==> config.mk <==
export PLATFORM = ihp-sg13g2
export DESIGN_NAME = adc_align_seq_flat
export DESIGN_NICKNAME = d
export VERILOG_FILES = /design/src/rtl/adc_align_seq_if.sv /design/src/rtl/adc_align_seq.sv /design/src/flat_wrapper.sv
export SDC_FILE = /design/constraint.sdc
export NUM_CORES = 1
export LEC_CHECK = 0
export ABC_CLOCK_PERIOD_IN_PS = 1800
export BUFFER_PORTS_ARGS = -buffer_cell sg13g2_buf_2
export CAP_MARGIN = 20
export CORE_AREA = 20 20 235 131
export CTS_CLUSTER_DIAMETER = 200
export DETAILED_ROUTE_END_ITERATION = 16
export DIE_AREA = 0 0 255 151
export SYNTH_ARGS = -nofsm -noshare
export SYNTH_HDL_FRONTEND = slang
export SYNTH_SLANG_ARGS = --single-unit
==> constraint.sdc <==
create_clock -name wb_clk -period 1.8 [get_ports wb_clk]
set_input_delay 0.36 -clock wb_clk [delete_from_list [all_inputs] [get_ports wb_clk]]
set_output_delay 0.36 -clock wb_clk [all_outputs]
set_load 0.02 [all_outputs]
==> src/rtl/adc_align_seq_if.sv <==
// ----------------------------------------------------------------------------
// Module : adc_align_seq_if
// Brief  : Wishbone master/slave bundle between the alignment sequencer and
//          one ADC receiver register bank.
// Rev    : 1.0
// ----------------------------------------------------------------------------
`timescale 1ns/1ps
`default_nettype none

interface adc_align_seq_if;
   logic        m_cyc;
   logic        m_stb;
   logic        m_we;
   logic [3:0]  m_adr;
   logic [31:0] m_dat_o;
   logic [31:0] m_dat_i;
   logic        m_ack;

   modport master (
      output m_cyc, m_stb, m_we, m_adr, m_dat_o,
      input  m_dat_i, m_ack
   );

   modport slave (
      input  m_cyc, m_stb, m_we, m_adr, m_dat_o,
      output m_dat_i, m_ack
   );
endinterface

`default_nettype wire

==> src/rtl/adc_align_seq.sv <==
// ----------------------------------------------------------------------------
// Module : adc_align_seq
// Brief  : Steps per-line IODELAYs of an ADC receiver until every line reads
//          stable, driving the receiver over a Wishbone master port.
// Rev    : 1.0
// ----------------------------------------------------------------------------
`timescale 1ns/1ps
`default_nettype none

module adc_align_seq #(
   parameter int SETTLE = 64,
   parameter int WINDOW = 1024,
   parameter int MAXTAP = 32,
   parameter int TMO    = 255
) (
   input  wire logic       wb_clk,
   input  wire logic       wb_rst,
   input  wire logic       start,
   output logic            busy,
   output logic            done,
   output logic            fail,
   output logic            tmo_err,
   output logic [8:0]      locked,
   output logic [5:0]      taps,
   output logic            chk_rst,
   output logic            chk_enb,
   adc_align_seq_if.master bus
);

   typedef enum logic [3:0] {
      ST_IDLE   = 4'd0,
      ST_DRST   = 4'd1,
      ST_SRST   = 4'd2,
      ST_BSEN   = 4'd3,
      ST_SETTLE = 4'd4,
      ST_CLRBS  = 4'd5,
      ST_MEAS   = 4'd6,
      ST_READ   = 4'd7,
      ST_EVAL   = 4'd8,
      ST_INC    = 4'd9,
      ST_DONE   = 4'd10,
      ST_FAIL   = 4'd11
   } state_t;

   localparam logic [31:0] C_DRST_VAL = 32'h0000_0400;
   localparam logic [31:0] C_SRST_VAL = 32'h0000_0800;
   localparam logic [31:0] C_BSEN_VAL = 32'h0000_3000;
   localparam logic [31:0] C_INC_VAL  = 32'h0000_3200;
   localparam logic [3:0]  C_REG_CTRL = 4'd0;
   localparam logic [3:0]  C_REG_CLR  = 4'd6;
   localparam logic [3:0]  C_REG_RD0  = 4'd7;
   localparam logic [3:0]  C_LAST_RD  = 4'd8;

   state_t      state, state_nxt;
   logic [31:0] cnt, cnt_nxt;
   logic [3:0]  rd_idx, rd_idx_nxt;
   logic        cyc, cyc_nxt;
   logic        we, we_nxt;
   logic [3:0]  adr, adr_nxt;
   logic [31:0] dat, dat_nxt;
   logic        chk_rst_nxt, chk_enb_nxt;
   logic        busy_nxt, done_nxt, fail_nxt, tmo_err_nxt;
   logic [8:0]  locked_nxt;
   logic [5:0]  taps_nxt;

   logic        bus_state;
   logic        acked;
   logic        req_we;
   logic [3:0]  req_adr;
   logic [31:0] req_dat;
   logic [8:0]  line_mask;
   logic        unused_rd_hi;

   assign bus.m_cyc   = cyc;
   assign bus.m_stb   = cyc;
   assign bus.m_we    = we;
   assign bus.m_adr   = adr;
   assign bus.m_dat_o = dat;

   // Upper read bits carry no alignment information.
   assign unused_rd_hi = ^bus.m_dat_i[31:8];

   // Frame line sits at reg 7 but owns the top locked bit.
   assign line_mask = (rd_idx == 4'd0) ? 9'h100 : (9'h001 << (rd_idx - 4'd1));

   always_ff @(posedge wb_clk) begin
      if (wb_rst) begin
         state   <= ST_IDLE;
         cnt     <= '0;
         rd_idx  <= '0;
         cyc     <= 1'b0;
         we      <= 1'b0;
         adr     <= '0;
         dat     <= '0;
         chk_rst <= 1'b0;
         chk_enb <= 1'b0;
         busy    <= 1'b0;
         done    <= 1'b0;
         fail    <= 1'b0;
         tmo_err <= 1'b0;
         locked  <= '0;
         taps    <= '0;
      end else begin
         state   <= state_nxt;
         cnt     <= cnt_nxt;
         rd_idx  <= rd_idx_nxt;
         cyc     <= cyc_nxt;
         we      <= we_nxt;
         adr     <= adr_nxt;
         dat     <= dat_nxt;
         chk_rst <= chk_rst_nxt;
         chk_enb <= chk_enb_nxt;
         busy    <= busy_nxt;
         done    <= done_nxt;
         fail    <= fail_nxt;
         tmo_err <= tmo_err_nxt;
         locked  <= locked_nxt;
         taps    <= taps_nxt;
      end
   end

   always_comb begin
      state_nxt   = state;
      cnt_nxt     = cnt;
      rd_idx_nxt  = rd_idx;
      cyc_nxt     = cyc;
      we_nxt      = we;
      adr_nxt     = adr;
      dat_nxt     = dat;
      chk_rst_nxt = chk_rst;
      chk_enb_nxt = chk_enb;
      busy_nxt    = busy;
      done_nxt    = done;
      fail_nxt    = fail;
      tmo_err_nxt = tmo_err;
      locked_nxt  = locked;
      taps_nxt    = taps;
      acked       = 1'b0;
      req_we      = 1'b1;
      req_adr     = C_REG_CTRL;
      req_dat     = '0;

      case (state)
         ST_DRST:  req_dat = C_DRST_VAL;
         ST_SRST:  req_dat = C_SRST_VAL;
         ST_BSEN:  req_dat = C_BSEN_VAL;
         ST_CLRBS: req_adr = C_REG_CLR;
         ST_INC:   req_dat = C_INC_VAL | {23'b0, ~locked};
         ST_READ: begin
            req_we  = 1'b0;
            req_adr = C_REG_RD0 + rd_idx;
         end
         default: ;
      endcase

      bus_state = (state == ST_DRST) || (state == ST_SRST) || (state == ST_BSEN) ||
                  (state == ST_CLRBS) || (state == ST_READ) || (state == ST_INC);

      // Idle bus cycle between accesses doubles as the address/data load slot.
      if (bus_state) begin
         if (!cyc) begin
            cyc_nxt = 1'b1;
            we_nxt  = req_we;
            adr_nxt = req_adr;
            dat_nxt = req_dat;
            cnt_nxt = '0;
         end else if (bus.m_ack) begin
            cyc_nxt = 1'b0;
            acked   = 1'b1;
         end else if (cnt == 32'(TMO - 1)) begin
            cyc_nxt     = 1'b0;
            tmo_err_nxt = 1'b1;
            fail_nxt    = 1'b1;
            busy_nxt    = 1'b0;
            state_nxt   = ST_FAIL;
         end else begin
            cnt_nxt = cnt + 32'd1;
         end
      end

      case (state)
         ST_IDLE, ST_DONE, ST_FAIL: begin
            if (start) begin
               done_nxt    = 1'b0;
               fail_nxt    = 1'b0;
               tmo_err_nxt = 1'b0;
               locked_nxt  = '0;
               taps_nxt    = '0;
               busy_nxt    = 1'b1;
               state_nxt   = ST_DRST;
            end
         end
         ST_DRST: if (acked) state_nxt = ST_SRST;
         ST_SRST: if (acked) state_nxt = ST_BSEN;
         ST_BSEN: begin
            if (acked) begin
               state_nxt = ST_SETTLE;
               cnt_nxt   = '0;
            end
         end
         ST_SETTLE: begin
            if (cnt == 32'(SETTLE - 1)) begin
               state_nxt = ST_CLRBS;
            end else begin
               cnt_nxt = cnt + 32'd1;
            end
         end
         ST_CLRBS: begin
            if (acked) begin
               state_nxt   = ST_MEAS;
               chk_rst_nxt = 1'b1;
            end
         end
         ST_MEAS: begin
            if (chk_rst) begin
               chk_rst_nxt = 1'b0;
               chk_enb_nxt = 1'b1;
               cnt_nxt     = '0;
            end else if (cnt == 32'(WINDOW - 1)) begin
               chk_enb_nxt = 1'b0;
               rd_idx_nxt  = '0;
               state_nxt   = ST_READ;
            end else begin
               cnt_nxt = cnt + 32'd1;
            end
         end
         ST_READ: begin
            if (acked) begin
               if (bus.m_dat_i[7:0] == 8'd0) begin
                  locked_nxt = locked | line_mask;
               end
               if (rd_idx == C_LAST_RD) begin
                  state_nxt = ST_EVAL;
               end else begin
                  rd_idx_nxt = rd_idx + 4'd1;
               end
            end
         end
         ST_EVAL: begin
            if (locked == 9'h1FF) begin
               done_nxt  = 1'b1;
               busy_nxt  = 1'b0;
               state_nxt = ST_DONE;
            end else if (taps == 6'(MAXTAP)) begin
               fail_nxt  = 1'b1;
               busy_nxt  = 1'b0;
               state_nxt = ST_FAIL;
            end else begin
               state_nxt = ST_INC;
            end
         end
         ST_INC: begin
            if (acked) begin
               taps_nxt  = (taps == 6'd63) ? taps : taps + 6'd1;
               cnt_nxt   = '0;
               state_nxt = ST_SETTLE;
            end
         end
         default: state_nxt = ST_IDLE;
      endcase
   end

endmodule

`default_nettype wire

==> src/flat_wrapper.sv <==
// flat-port wrapper written by rule: the top's interface ports become plain ports
module adc_align_seq_flat 
#(
   parameter int SETTLE = 64,
   parameter int WINDOW = 1024,
   parameter int MAXTAP = 32,
   parameter int TMO    = 255
)
  (wb_clk, wb_rst, start, busy, done, fail, tmo_err, locked, taps, chk_rst, chk_enb, bus_m_cyc, bus_m_stb, bus_m_we, bus_m_adr, bus_m_dat_o, bus_m_dat_i, bus_m_ack);
  adc_align_seq_if bus_i ();
  input  wire logic wb_clk;
  input  wire logic wb_rst;
  input  wire logic start;
  output logic busy;
  output logic done;
  output logic fail;
  output logic tmo_err;
  output logic [8:0] locked;
  output logic [5:0] taps;
  output logic chk_rst;
  output logic chk_enb;
  output wire logic [$bits(bus_i.m_cyc)-1:0] bus_m_cyc;
  output wire logic [$bits(bus_i.m_stb)-1:0] bus_m_stb;
  output wire logic [$bits(bus_i.m_we)-1:0] bus_m_we;
  output wire logic [$bits(bus_i.m_adr)-1:0] bus_m_adr;
  output wire logic [$bits(bus_i.m_dat_o)-1:0] bus_m_dat_o;
  input wire logic [$bits(bus_i.m_dat_i)-1:0] bus_m_dat_i;
  input wire logic [$bits(bus_i.m_ack)-1:0] bus_m_ack;
  assign bus_m_cyc = bus_i.m_cyc;
  assign bus_m_stb = bus_i.m_stb;
  assign bus_m_we = bus_i.m_we;
  assign bus_m_adr = bus_i.m_adr;
  assign bus_m_dat_o = bus_i.m_dat_o;
  assign bus_i.m_dat_i = bus_m_dat_i;
  assign bus_i.m_ack = bus_m_ack;
  adc_align_seq #(.SETTLE(SETTLE), .WINDOW(WINDOW), .MAXTAP(MAXTAP), .TMO(TMO)) u_core (.wb_clk(wb_clk), .wb_rst(wb_rst), .start(start), .busy(busy), .done(done), .fail(fail), .tmo_err(tmo_err), .locked(locked), .taps(taps), .chk_rst(chk_rst), .chk_enb(chk_enb), .bus(bus_i));
endmodule
==> impl_metrics.toml, run 1 <==
[sta]
fin_crit_sh_pct = 93.9
drv_fanout = 1
fin_crit_ns = 1.69
final-setup-viol-count = 0
fmax_ghz = 0.592
hold_viol = 0
rsz0062_at_grt = "false"
slew_headroom_pct = 85.2
drv_slew = 0
setup_tns_ns = 0
fin_skew_ns = 0.00628
tightest_slew_ns = 0.371
hold_ws_ns = 0.243

[clock_tree]
cts_tree = "done"
clk_path_buf_depth = 2
clkSinkCount = 80
cts_root_buf = "buf_8"
path_clk_slew_ns = 0.03
hold_buffers = 0
htree_levels = 4
clkLatencyLatePin_ns = 0.30
cts_inserted_buffers = 17

[final_layout]
design_area_sq_um = 10900
drive_gt1_share_pct = 10.3
syn_to_final_growth_pct = 19.2
final_cells = 798
num-fill-cells = 1362
nets = 836
diodes = 0

[placement]
place_congestion = 0.532
portBuffers = 53
placedCellCount = 778
dpl_cell_area_sq_um = 10100
dp_hpwl_mm = 15.2

[synthesis]
syn_area_sq_um = 9140
synth.area.top_cells = "dfrbpq_1, a21oi_1, nor2_1, o21ai_1, buf_1"
syn_area_per_cell_sq_um = 14.1
yosysUniqueCellTypes = 33
syn_inst = 649
synth-seq-area-share_pct = 42.9
synth_top_area_cell = "dfrbpq_1"
synth.top_cell.area_share_pct = 42.9
ys_warn_count = 1
ys_ff_latch = 80

[global_route]
overflow = 0
grt_pass1_wl_mm = 30.1
grt_max_degree = 17
antenna_found_initial = 0
grt_pass1_vias = 4734
grtUsageTotal_pct = 6.69

[critical_path]
r2r_cells = 7
crit_type = "flip-flop to flip-flop"
cpPeakStageDelay_ns = 0.34
critPathArrivalTime_ns = 1.86
crit_path_top_delay_cell = "nand4_1"
worstReg2RegEnd = "u_core.cnt[10]"
worst-path-buf-inv = 1
crit_family = "simple AND/OR/NAND/NOR gates"
worstReg2RegStart = "u_core.cnt[3]"
path_max_fanout = 7
crit_chain = "nand4_1, nor3_2, nand3b_1, buf_2, nor2_1, o21ai_1, o21ai_1"
end_kind = "flip-flop"
cp.required_ns = 1.97
r2r_setup_slack_ns = 0.11
cp_common_cell = "o21ai_1"
critPathLaunchType = "flip-flop"

[outcome]
violations = "max-fanout violations"
status = "finished with violations"

[route]
drc_errors = 0
drt-initial-drc-count = 198
vias = 4811
wire_per_inst_um = 24.3
wl_metal4_um = 653
first_pass_iters = 4
metal3_length_mm = 8.19
vias_per_cell = 6.03
drt-metal2-wl_mm = 10.6
routed_wl_mm = 19.4
antenna_left = 0

[die]
core_area_sq_um = 22700
dieArea_sq_um = 38500
floorplan.io_pins = 96
die_width_um = 255
rows = 28
die_y_um = 151
n_tap_cell = 0
start_util_pct = 40.2

[worst_hold_path]
hold_class = "primary input to flip-flop"
hold_start = "wb_rst"
hold_path_depth = 2
hold_path_end = "u_core.cnt[16]"

[pwr]
peakVddDrop_mv = 11.5
power.total_mw = 4.63
p_leak_nw = 786
clockPowerShare_pct = 41.0
cell_internal_pwr_mw = 3.84
switchingPower_mw = 0.789
seq_power_share_pct = 52.7
power_frac_comb_pct = 6.2
power_density_nw_per_um2 = 425
swShare_pct = 17.0

[run]
maxCapViolCount = 0
==> sequential cells by signal, indices dropped and copies added, names as in the netlist, 4 cells and up <==
| name | count |
|---|---|
| u_core.bus.m_adr | 4 |
| u_core.bus.m_dat_o | 13 |
| u_core.cnt | 32 |
| u_core.locked | 9 |
| u_core.rd_idx | 4 |
| u_core.state | 4 |
| u_core.taps | 6 |
==> power by group through the flow <==
| stage | clock [mW] | sequential [mW] | combinational, mW |
|---|---|---|---|
| detailed placement | 0 | 2.46 | 0.280 |
| global route | 1.99 | 2.44 | 0.319 |
| floorplan | 0 | 2.46 | 0.205 |
| CTS | 1.94 | 2.44 | 0.281 |
| finish | 1.90 | 2.44 | 0.289 |
| global placement | 0 | 2.46 | 0.276 |
==> worst register-to-register path, delay by kind of cell (launching register included) <==
kind | cells | stage delay [ns]
and+or+nand+nor | 4 | 0.95
AOI/OAI and AO/OA | 2 | 0.21
DFF | 1 | 0.24
buffers and inverters | 1 | 0.16
==> worst max-delay path by stage <==
| stage | endpoint | from | cells after the start |
|---|---|---|---|
| after floorplan | u_core.cnt[20] | bus_m_ack | 10 |
| after global placement | u_core.cnt[19] | bus_m_ack | 8 |
| after detailed placement | u_core.cnt[11] | bus_m_ack | 8 |
| after CTS | u_core.cnt[11] | u_core.state[1] | 8 |
| after global routing | u_core.cnt[9] | u_core.cnt[3] | 7 |
| final | u_core.cnt[10] | u_core.cnt[3] | 7 |
==> cells in the final DEF (no fill, tap or decap), drive strengths merged <==
master	n
a21o	5
a21oi	86
a221oi	9
a22oi	12
and2	25
and3	6
and4	11
buf	135
dfrbpq	80
inv	25
mux2	2
nand2	28
nand2b	12
nand3	21
nand3b	11
nand4	20
nor2	73
nor2b	8
nor3	38
nor4	20
o21ai	57
or2	7
or3	4
or4	2
tiehi	80
tielo	18
xnor2	2
xor2	1
==> cell type report <==
type,instances,area (sq um),share of cell area (%)
Timing Repair Buffer,118,982,9.01
Multi-Input combinational cell,460,4400,40.4
Clock buffer,17,749,6.88
Inverter,25,136,1.25
Tie cell,98,711,6.53
Sequential cell,80,3920,36.0
==> layer usage <==
layer   up-vias  part of all wire, %  GRT usage (%)
Metal4        0                  3.4          0.118
Metal1     2533                    -              -
Metal3      120                   42           10.3
Metal2     2158                   54           17.3
Metal5        -                    0              0
==> per-stage QoR <==
stage | setup WS [ns] | utilization, %
3_5_place_dp | 0.0757 | 44.5
2_1_floorplan | 0.385 | -
4_1_cts | 0.149 | 47.8
5_1_grt | 0.00643 | 48.0
3_3_place_gp | 0.0949 | 44.5
6_report | 0.110 | 48.0
==> cell usage after synthesis (all sizes together) <==
cell type and number:
nor2 73, xnor2 2, a22oi 12, nor3 38
dfrbpq 80, inv 25, and3 6, nor2b 8
o21ai 57, nand2 28, or3 4, buf 82
nand2b 12, tielo 1, mux2 2, and2 25
nand3 21, xor2 1, nor4 20, or2 7
a221oi 9, and4 11, nand4 20, or4 2
nand3b 11, a21oi 86, a21o 5, tiehi 1
==> cells by family after synthesis <==
| family | count (synthesis) | share of synthesized area [%] |
|---|---|---|
| buffers and inverters | 107 | 8.94 |
| muxes | 2 | 0.397 |
| and+or+nand+nor | 286 | 29.4 |
| DFF | 80 | 42.9 |
| other | 2 | 0.159 |
| xor gates and xnor gates | 3 | 0.477 |
| AOI/OAI and AO/OA | 169 | 17.7 |
==> timing repair <==
item | in CTS | in global routing
gates resized for setup | 0 | 1
endpoints found under the setup margin | 0 | 6
setup buffers | 0 | 3
No activity file was read; power rests on OpenSTA's default activity.
==> run 2, diff against run 1 <==
--- a/config.mk
+++ b/config.mk
@@ -12,6 +12,7 @@
 export CTS_CLUSTER_DIAMETER = 200
 export DETAILED_ROUTE_END_ITERATION = 16
 export DIE_AREA = 0 0 255 151
+export PLACE_DENSITY = 0.58
 export SYNTH_ARGS = -nofsm -noshare
 export SYNTH_HDL_FRONTEND = slang
 export SYNTH_SLANG_ARGS = --single-unit
==> impl_metrics.toml, run 2 (same netlist as run 1, synthesis figures left out) <==
[run]
maxCapViolCount = 0

[sta]
setup_tns_ns = 0
fin_skew_ns = 0.00536
fmax_ghz = 0.633
hold_viol = 0
final-setup-viol-count = 0
slew_headroom_pct = 85.5
fin_crit_ns = 1.58
setup_slack_ns = 0.219
rsz0062_at_grt = "false"
fin_crit_sh_pct = 87.8
drv_slew = 0
drv_fanout = 1
tightest_slew_ns = 0.363

[die]
n_tap_cell = 0
floorplan.io_pins = 96
core_area_sq_um = 22700
rows = 28
die_width_um = 255
dieArea_sq_um = 38500
die_y_um = 151
start_util_pct = 40.2

[critical_path]
crit_chain = "nor4_1, nand4_1, buf_1, nor4_2, and2_1, o21ai_1, a21oi_1"
r2r_setup_slack_ns = 0.22
cp.required_ns = 1.95
critPathLaunchType = "flip-flop"
crit_path_top_delay_cell = "nor4_2"
critPathArrivalTime_ns = 1.73
r2r_cells = 7
crit_cells = 7
crit_type = "flip-flop to flip-flop"
end_kind = "flip-flop"
crit_family = "simple AND/OR/NAND/NOR gates"
worst-path-buf-inv = 1
path_max_fanout = 5
cpPeakStageDelay_ns = 0.34
worstReg2RegStart = "u_core.cnt[22]"
worstReg2RegEnd = "u_core.state[1]"

[global_route]
grt_pass1_vias = 4800
overflow = 0
grt_max_degree = 17
grtUsageTotal_pct = 6.81
grt_pass1_wl_mm = 30.8
antenna_found_initial = 0

[outcome]
violations = "max-fanout violations"
status = "finished with violations"

[pwr]
power_density_nw_per_um2 = 426
p_leak_nw = 776
peakVddDrop_mv = 11.4

[worst_hold_path]
hold_path_depth = 2
hold_start = "wb_rst"
hold_class = "primary input to flip-flop"
hold_path_end = "u_core.cnt[0]"

[final_layout]
syn_to_final_growth_pct = 18.9
largest_register_ffs = 32
ff_latch_area_sq_um = 3920
final_common_cell = "a21oi_1"
nets = 836
final_cells = 798
regMostFlops = "u_core.cnt"
final_cell_mix = "a21oi_1, dfrbpq_1, tiehi"
multi_input_area_sq_um = 4390
num-fill-cells = 1417
diodes = 0
drive_gt1_share_pct = 10.3
design_area_sq_um = 10900

[route]
antenna_left = 0
drc_errors = 0
vias_per_cell = 5.99
wire_per_inst_um = 24.6
routed_wl_mm = 19.6
drt-initial-drc-count = 282
first_pass_iters = 4
vias = 4777

[clock_tree]
cts_root_buf = "buf_8"
cts_inserted_buffers = 17
hold_buffers = 0
clkSinkCount = 80
clkLatencyLatePin_ns = 0.30
cts_setup_buffers = 0
cts_tree = "done"
clk_path_buf_depth = 2
path_clk_slew_ns = 0.03
htree_levels = 4
cts_resized = 0

[placement]
pre_cts_ws_ns = 0.0850
portBuffers = 53
placedCellCount = 777
dp_hpwl_mm = 15.4
dpl_cell_area_sq_um = 10100
place_congestion = 0.533
==> run 2: cell count changes in the layout (fill, tap and decap cells not counted) <==
cell | before | now
buf_4 | 1 | 0
buf_2 | 56 | 59
nor4_2 | 5 | 4
buf_8 | 2 | 1
buf_1 | 60 | 59
nor4_1 | 15 | 16
==> run 2: metal layers <==
metal   wire [um]  part of all wire [%]  global-route usage [%]  vias to the layer above
Metal4        507                   2.6                       0                        2
Metal3       8670                    44                    10.9                       93
Metal1          -                     -                       -                     2531
Metal5         33                  0.17                       0                        -
Metal2      10400                    53                    17.2                     2151
==> run 2: power by group <==
part | total [mW] | internal (mW) | switching [mW]
clock | 1.91 | 1.33 | 0.577
combinational | 0.284 | 0.0784 | 0.205
sequential | 2.44 | 2.43 | 0.0105
==> run 2: cell type report <==
| type | instances | area share [%] |
|---|---|---|
| tie cells | 98 | 6.55 |
| multi-input cells | 460 | 40.4 |
| flip-flops and latches | 80 | 36.1 |
| clock buffers | 17 | 6.90 |
| repair buffers | 118 | 8.87 |
| inverters | 25 | 1.25 |
==> run 2: through the flow <==
step | hold slack [ns] | power, mW | utilization [%]
detailed placement | 0.283 | 2.74 | 44.4
finish | 0.272 | 4.63 | 47.9
global route | 0.261 | 4.77 | 47.9
CTS | 0.260 | 4.66 | 47.7
floorplan | 0.294 | 2.67 | -
global placement | 0.286 | 2.74 | 44.4
==> run 2: worst max path at each step <==
stage,from,to,slack [ns]
finish,u_core.cnt[22],u_core.state[1],0.22
floorplan,bus_m_ack,u_core.cnt[20],0.38
CTS,u_core.state[1],u_core.cnt[20],0.08
detailed placement,bus_m_ack,u_core.cnt[14],0.09
global route,u_core.cnt[22],u_core.rd_idx[1],0.06
global placement,u_core.state[1],u_core.cnt[15],0.12
==> run 2: worst register-to-register path, delay by kind of cell, from the launching register on <==
kind / cells / stage delay [ns]
AOI/OAI and AO/OA: 2 / 0.18
DFF: 1 / 0.21
and+or+nand+nor: 4 / 0.91
buffers and inverters: 1 / 0.14
==> run 3, diff against run 2 <==
--- a/config.mk
+++ b/config.mk
@@ -5,13 +5,14 @@
 export SDC_FILE = /design/constraint.sdc
 export NUM_CORES = 1
 export LEC_CHECK = 0
+export ABC_AREA = 1
 export ABC_CLOCK_PERIOD_IN_PS = 1800
 export BUFFER_PORTS_ARGS = -buffer_cell sg13g2_buf_2
 export CAP_MARGIN = 20
-export CORE_AREA = 20 20 235 131
+export CORE_AREA = 20 20 228 128
 export CTS_CLUSTER_DIAMETER = 200
 export DETAILED_ROUTE_END_ITERATION = 16
-export DIE_AREA = 0 0 255 151
+export DIE_AREA = 0 0 248 148
 export PLACE_DENSITY = 0.58
 export SYNTH_ARGS = -nofsm -noshare
 export SYNTH_HDL_FRONTEND = slang
==> impl_metrics.toml, run 3 <==
[outcome]
status = "finished with violations"
violations = "max-fanout violations"

[critical_path]
worstReg2RegEnd = "u_core.cnt[26]"
crit_family = "simple AND/OR/NAND/NOR gates"
crit_chain = "nand4_1, nand2b_1, nor2_1, nand3_1, nor2_1, nand4_1, buf_2, nor3_2, nand2_1, nor3_1, nor2_1, nor3_1"
crit_type = "flip-flop to flip-flop"
cp_common_cell = "nor2_1"
worst-path-buf-inv = 1
path_max_fanout = 5
end_kind = "flip-flop"
cpPeakStageDelay_ns = 0.23
worstReg2RegStart = "u_core.cnt[6]"
critPathLaunchType = "flip-flop"
cp.required_ns = 1.97
critPathArrivalTime_ns = 1.85
crit_path_top_delay_cell = "dfrbpq_1"
r2r_cells = 12
r2r_setup_slack_ns = 0.12

[die]
die_width_um = 248
dieArea_sq_um = 36700
rows = 27
n_tap_cell = 0
start_util_pct = 40.2
die_y_um = 148
core_area_sq_um = 21200
floorplan.io_pins = 96

[synthesis]
synth_ff_type = "dfrbpq_1"
synth.top_cell.area_share_pct = 45.9
synth_top_area_cell = "dfrbpq_1"
yosysUniqueCellTypes = 28
syn_inst = 635
synth_common_cells = "inv_1, nor2_1, dfrbpq_1, nand2_1, a21oi_1"
ys_warn_count = 1
synth_most_common_cell = "inv_1"
syn_area_per_cell_sq_um = 13.4
synth-seq-area-share_pct = 45.9
synth.area.top_cells = "dfrbpq_1, a21oi_1, nor2_1, nand2_1, inv_1"
ys_ff_latch = 80
syn_area_sq_um = 8540

[sta]
fmax_ghz = 0.594
hold_ws_ns = 0.269
fin_crit_ns = 1.68
drv_fanout = 1
fin_skew_ns = 0.00474
rsz0062_at_grt = "true"
hold_viol = 0
fin_crit_sh_pct = 93.5
tightest_slew_ns = 0.247
slew_headroom_pct = 90.1
drv_slew = 0
final-setup-viol-count = 0

[route]
vias = 4444
drc_errors = 0
metal3_length_mm = 8.02
wl_metal4_um = 288
vias_per_cell = 5.45
drt-metal2-wl_mm = 10.0
antenna_left = 0
first_pass_iters = 6
wire_per_inst_um = 22.5
routed_wl_mm = 18.3
drt-initial-drc-count = 192

[global_route]
grt_max_degree = 17
overflow = 0
grt_pass1_vias = 4681
grt_pass1_wl_mm = 29.2
grtUsageTotal_pct = 6.80
antenna_found_initial = 0

[clock_tree]
path_clk_slew_ns = 0.03
cts_inserted_buffers = 17
hold_buffers = 0
clkLatencyLatePin_ns = 0.30
cts_root_buf = "buf_8"
cts_tree = "done"
htree_levels = 4
clk_path_buf_depth = 2
clkSinkCount = 80

[placement]
place_congestion = 0.513
dp_hpwl_mm = 14.4
portBuffers = 53

[final_layout]
largest_register_ffs = 32
final_common_cell = "inv_1"
diodes = 0
regMostFlops = "u_core.cnt"
final_cell_mix = "inv_1, tiehi, nor2_1"
syn_to_final_growth_pct = 25.0
ff_latch_area_sq_um = 3930
nets = 854
num-fill-cells = 1306
fin_util_pct = 50.3
multi_input_area_sq_um = 3800
drive_gt1_share_pct = 12.7

[pwr]
switchingPower_mw = 0.816
power_density_nw_per_um2 = 438
cell_internal_pwr_mw = 3.86
peakVddDrop_mv = 9.18
swShare_pct = 17.5
p_leak_nw = 696
power_frac_comb_pct = 6.3
power.total_mw = 4.68
clockPowerShare_pct = 41.0
seq_power_share_pct = 52.7

[worst_hold_path]
hold_path_end = "u_core.cnt[8]"
hold_class = "primary input to flip-flop"
hold_start = "wb_rst"
hold_path_depth = 2

[run]
maxCapViolCount = 0
## run 3: changes by cell type in the layout (fill, tap and decap cells not counted), sizes merged, moves of 10 or more
cell	change
inv	+67
nand2	+46
o21ai	-29
and2	-22
a21oi	-18
nor2	+11
a22oi	+10
and4	-10
nand3	+10
## run 3: stage by stage
| step | instances | setup TNS [ns] | worst slack [ns] | area, sq um |
|---|---|---|---|---|
| floorplan | 731 | 0 | 0.174 | 9230 |
| global placement | 788 | 0 | 0.100 | 9770 |
| detailed placement | 788 | 0 | 0.0704 | 9770 |
| CTS | 805 | 0 | 0.0587 | 10500 |
| global route | 816 | -0.186 | -0.0517 | 10700 |
| finish | 816 | 0 | 0.118 | 10700 |
## run 3: layout make-up
| class | instances | share of cell area, % |
|---|---|---|
| clock buffers | 17 | 7.02 |
| repair buffers | 114 | 9.16 |
| flip-flops and latches | 80 | 36.8 |
| multi-input cells | 415 | 35.6 |
| inverters | 92 | 4.71 |
| tie cells | 98 | 6.66 |
## run 3: how the worst max path moves through the flow
| stage | from | endpoint | slack (ns) | depth (start not counted) |
|---|---|---|---|---|
| 6_report | u_core.cnt[6] | u_core.cnt[26] | 0.12 | 12 |
| 3_5_place_dp | u_core.state[1] | u_core.cnt[19] | 0.07 | 14 |
| 4_1_cts | u_core.state[1] | u_core.cnt[19] | 0.06 | 14 |
| 2_1_floorplan | u_core.cnt[0] | u_core.cnt[31] | 0.17 | 10 |
| 5_1_grt | u_core.cnt[6] | u_core.cnt[26] | -0.05 | 12 |
| 3_3_place_gp | u_core.state[1] | u_core.cnt[19] | 0.10 | 14 |
## run 3: metal layers
layer | up-vias | global-route usage, % | share of wire, %
Metal1 | 2425 | - | -
Metal2 | 1964 | 17.0 | 55
Metal3 | 55 | 10.9 | 44
Metal4 | 0 | 0.0608 | 1.6
Metal5 | - | 0 | 0
## run 3: what timing repair did
| item | in CTS | in global routing |
|---|---|---|
| setup buffers | 0 | 11 |
| resized for setup | 0 | 19 |
| setup endpoints to repair | 0 | 45 |
## run 3: worst register-to-register path, delay by kind of cell (launching register included)
family,cells,stage delay (ns)
simple gates,11,1.22
buf+inv,1,0.11
flops,1,0.23
## run 3: logic make-up after synthesis
| family | after synthesis | synth area share (%) |
|---|---|---|
| XOR/XNOR | 12 | 2.04 |
| flip-flops | 80 | 45.9 |
| AND/OR/NAND/NOR | 272 | 26.7 |
| buffers and inverters | 138 | 9.99 |
| other | 2 | 0.170 |
| AO/OA/AOI/OAI | 131 | 15.2 |
## run 3: power groups by stage
| stage | clock [mW] | combinational, mW | sequential [mW] |
|---|---|---|---|
| after floorplan | 0 | 0.177 | 2.49 |
| after CTS | 1.97 | 0.292 | 2.46 |
| after global placement | 0 | 0.290 | 2.48 |
| after detailed placement | 0 | 0.291 | 2.48 |
| final | 1.92 | 0.294 | 2.46 |
| after global routing | 2.03 | 0.332 | 2.47 |
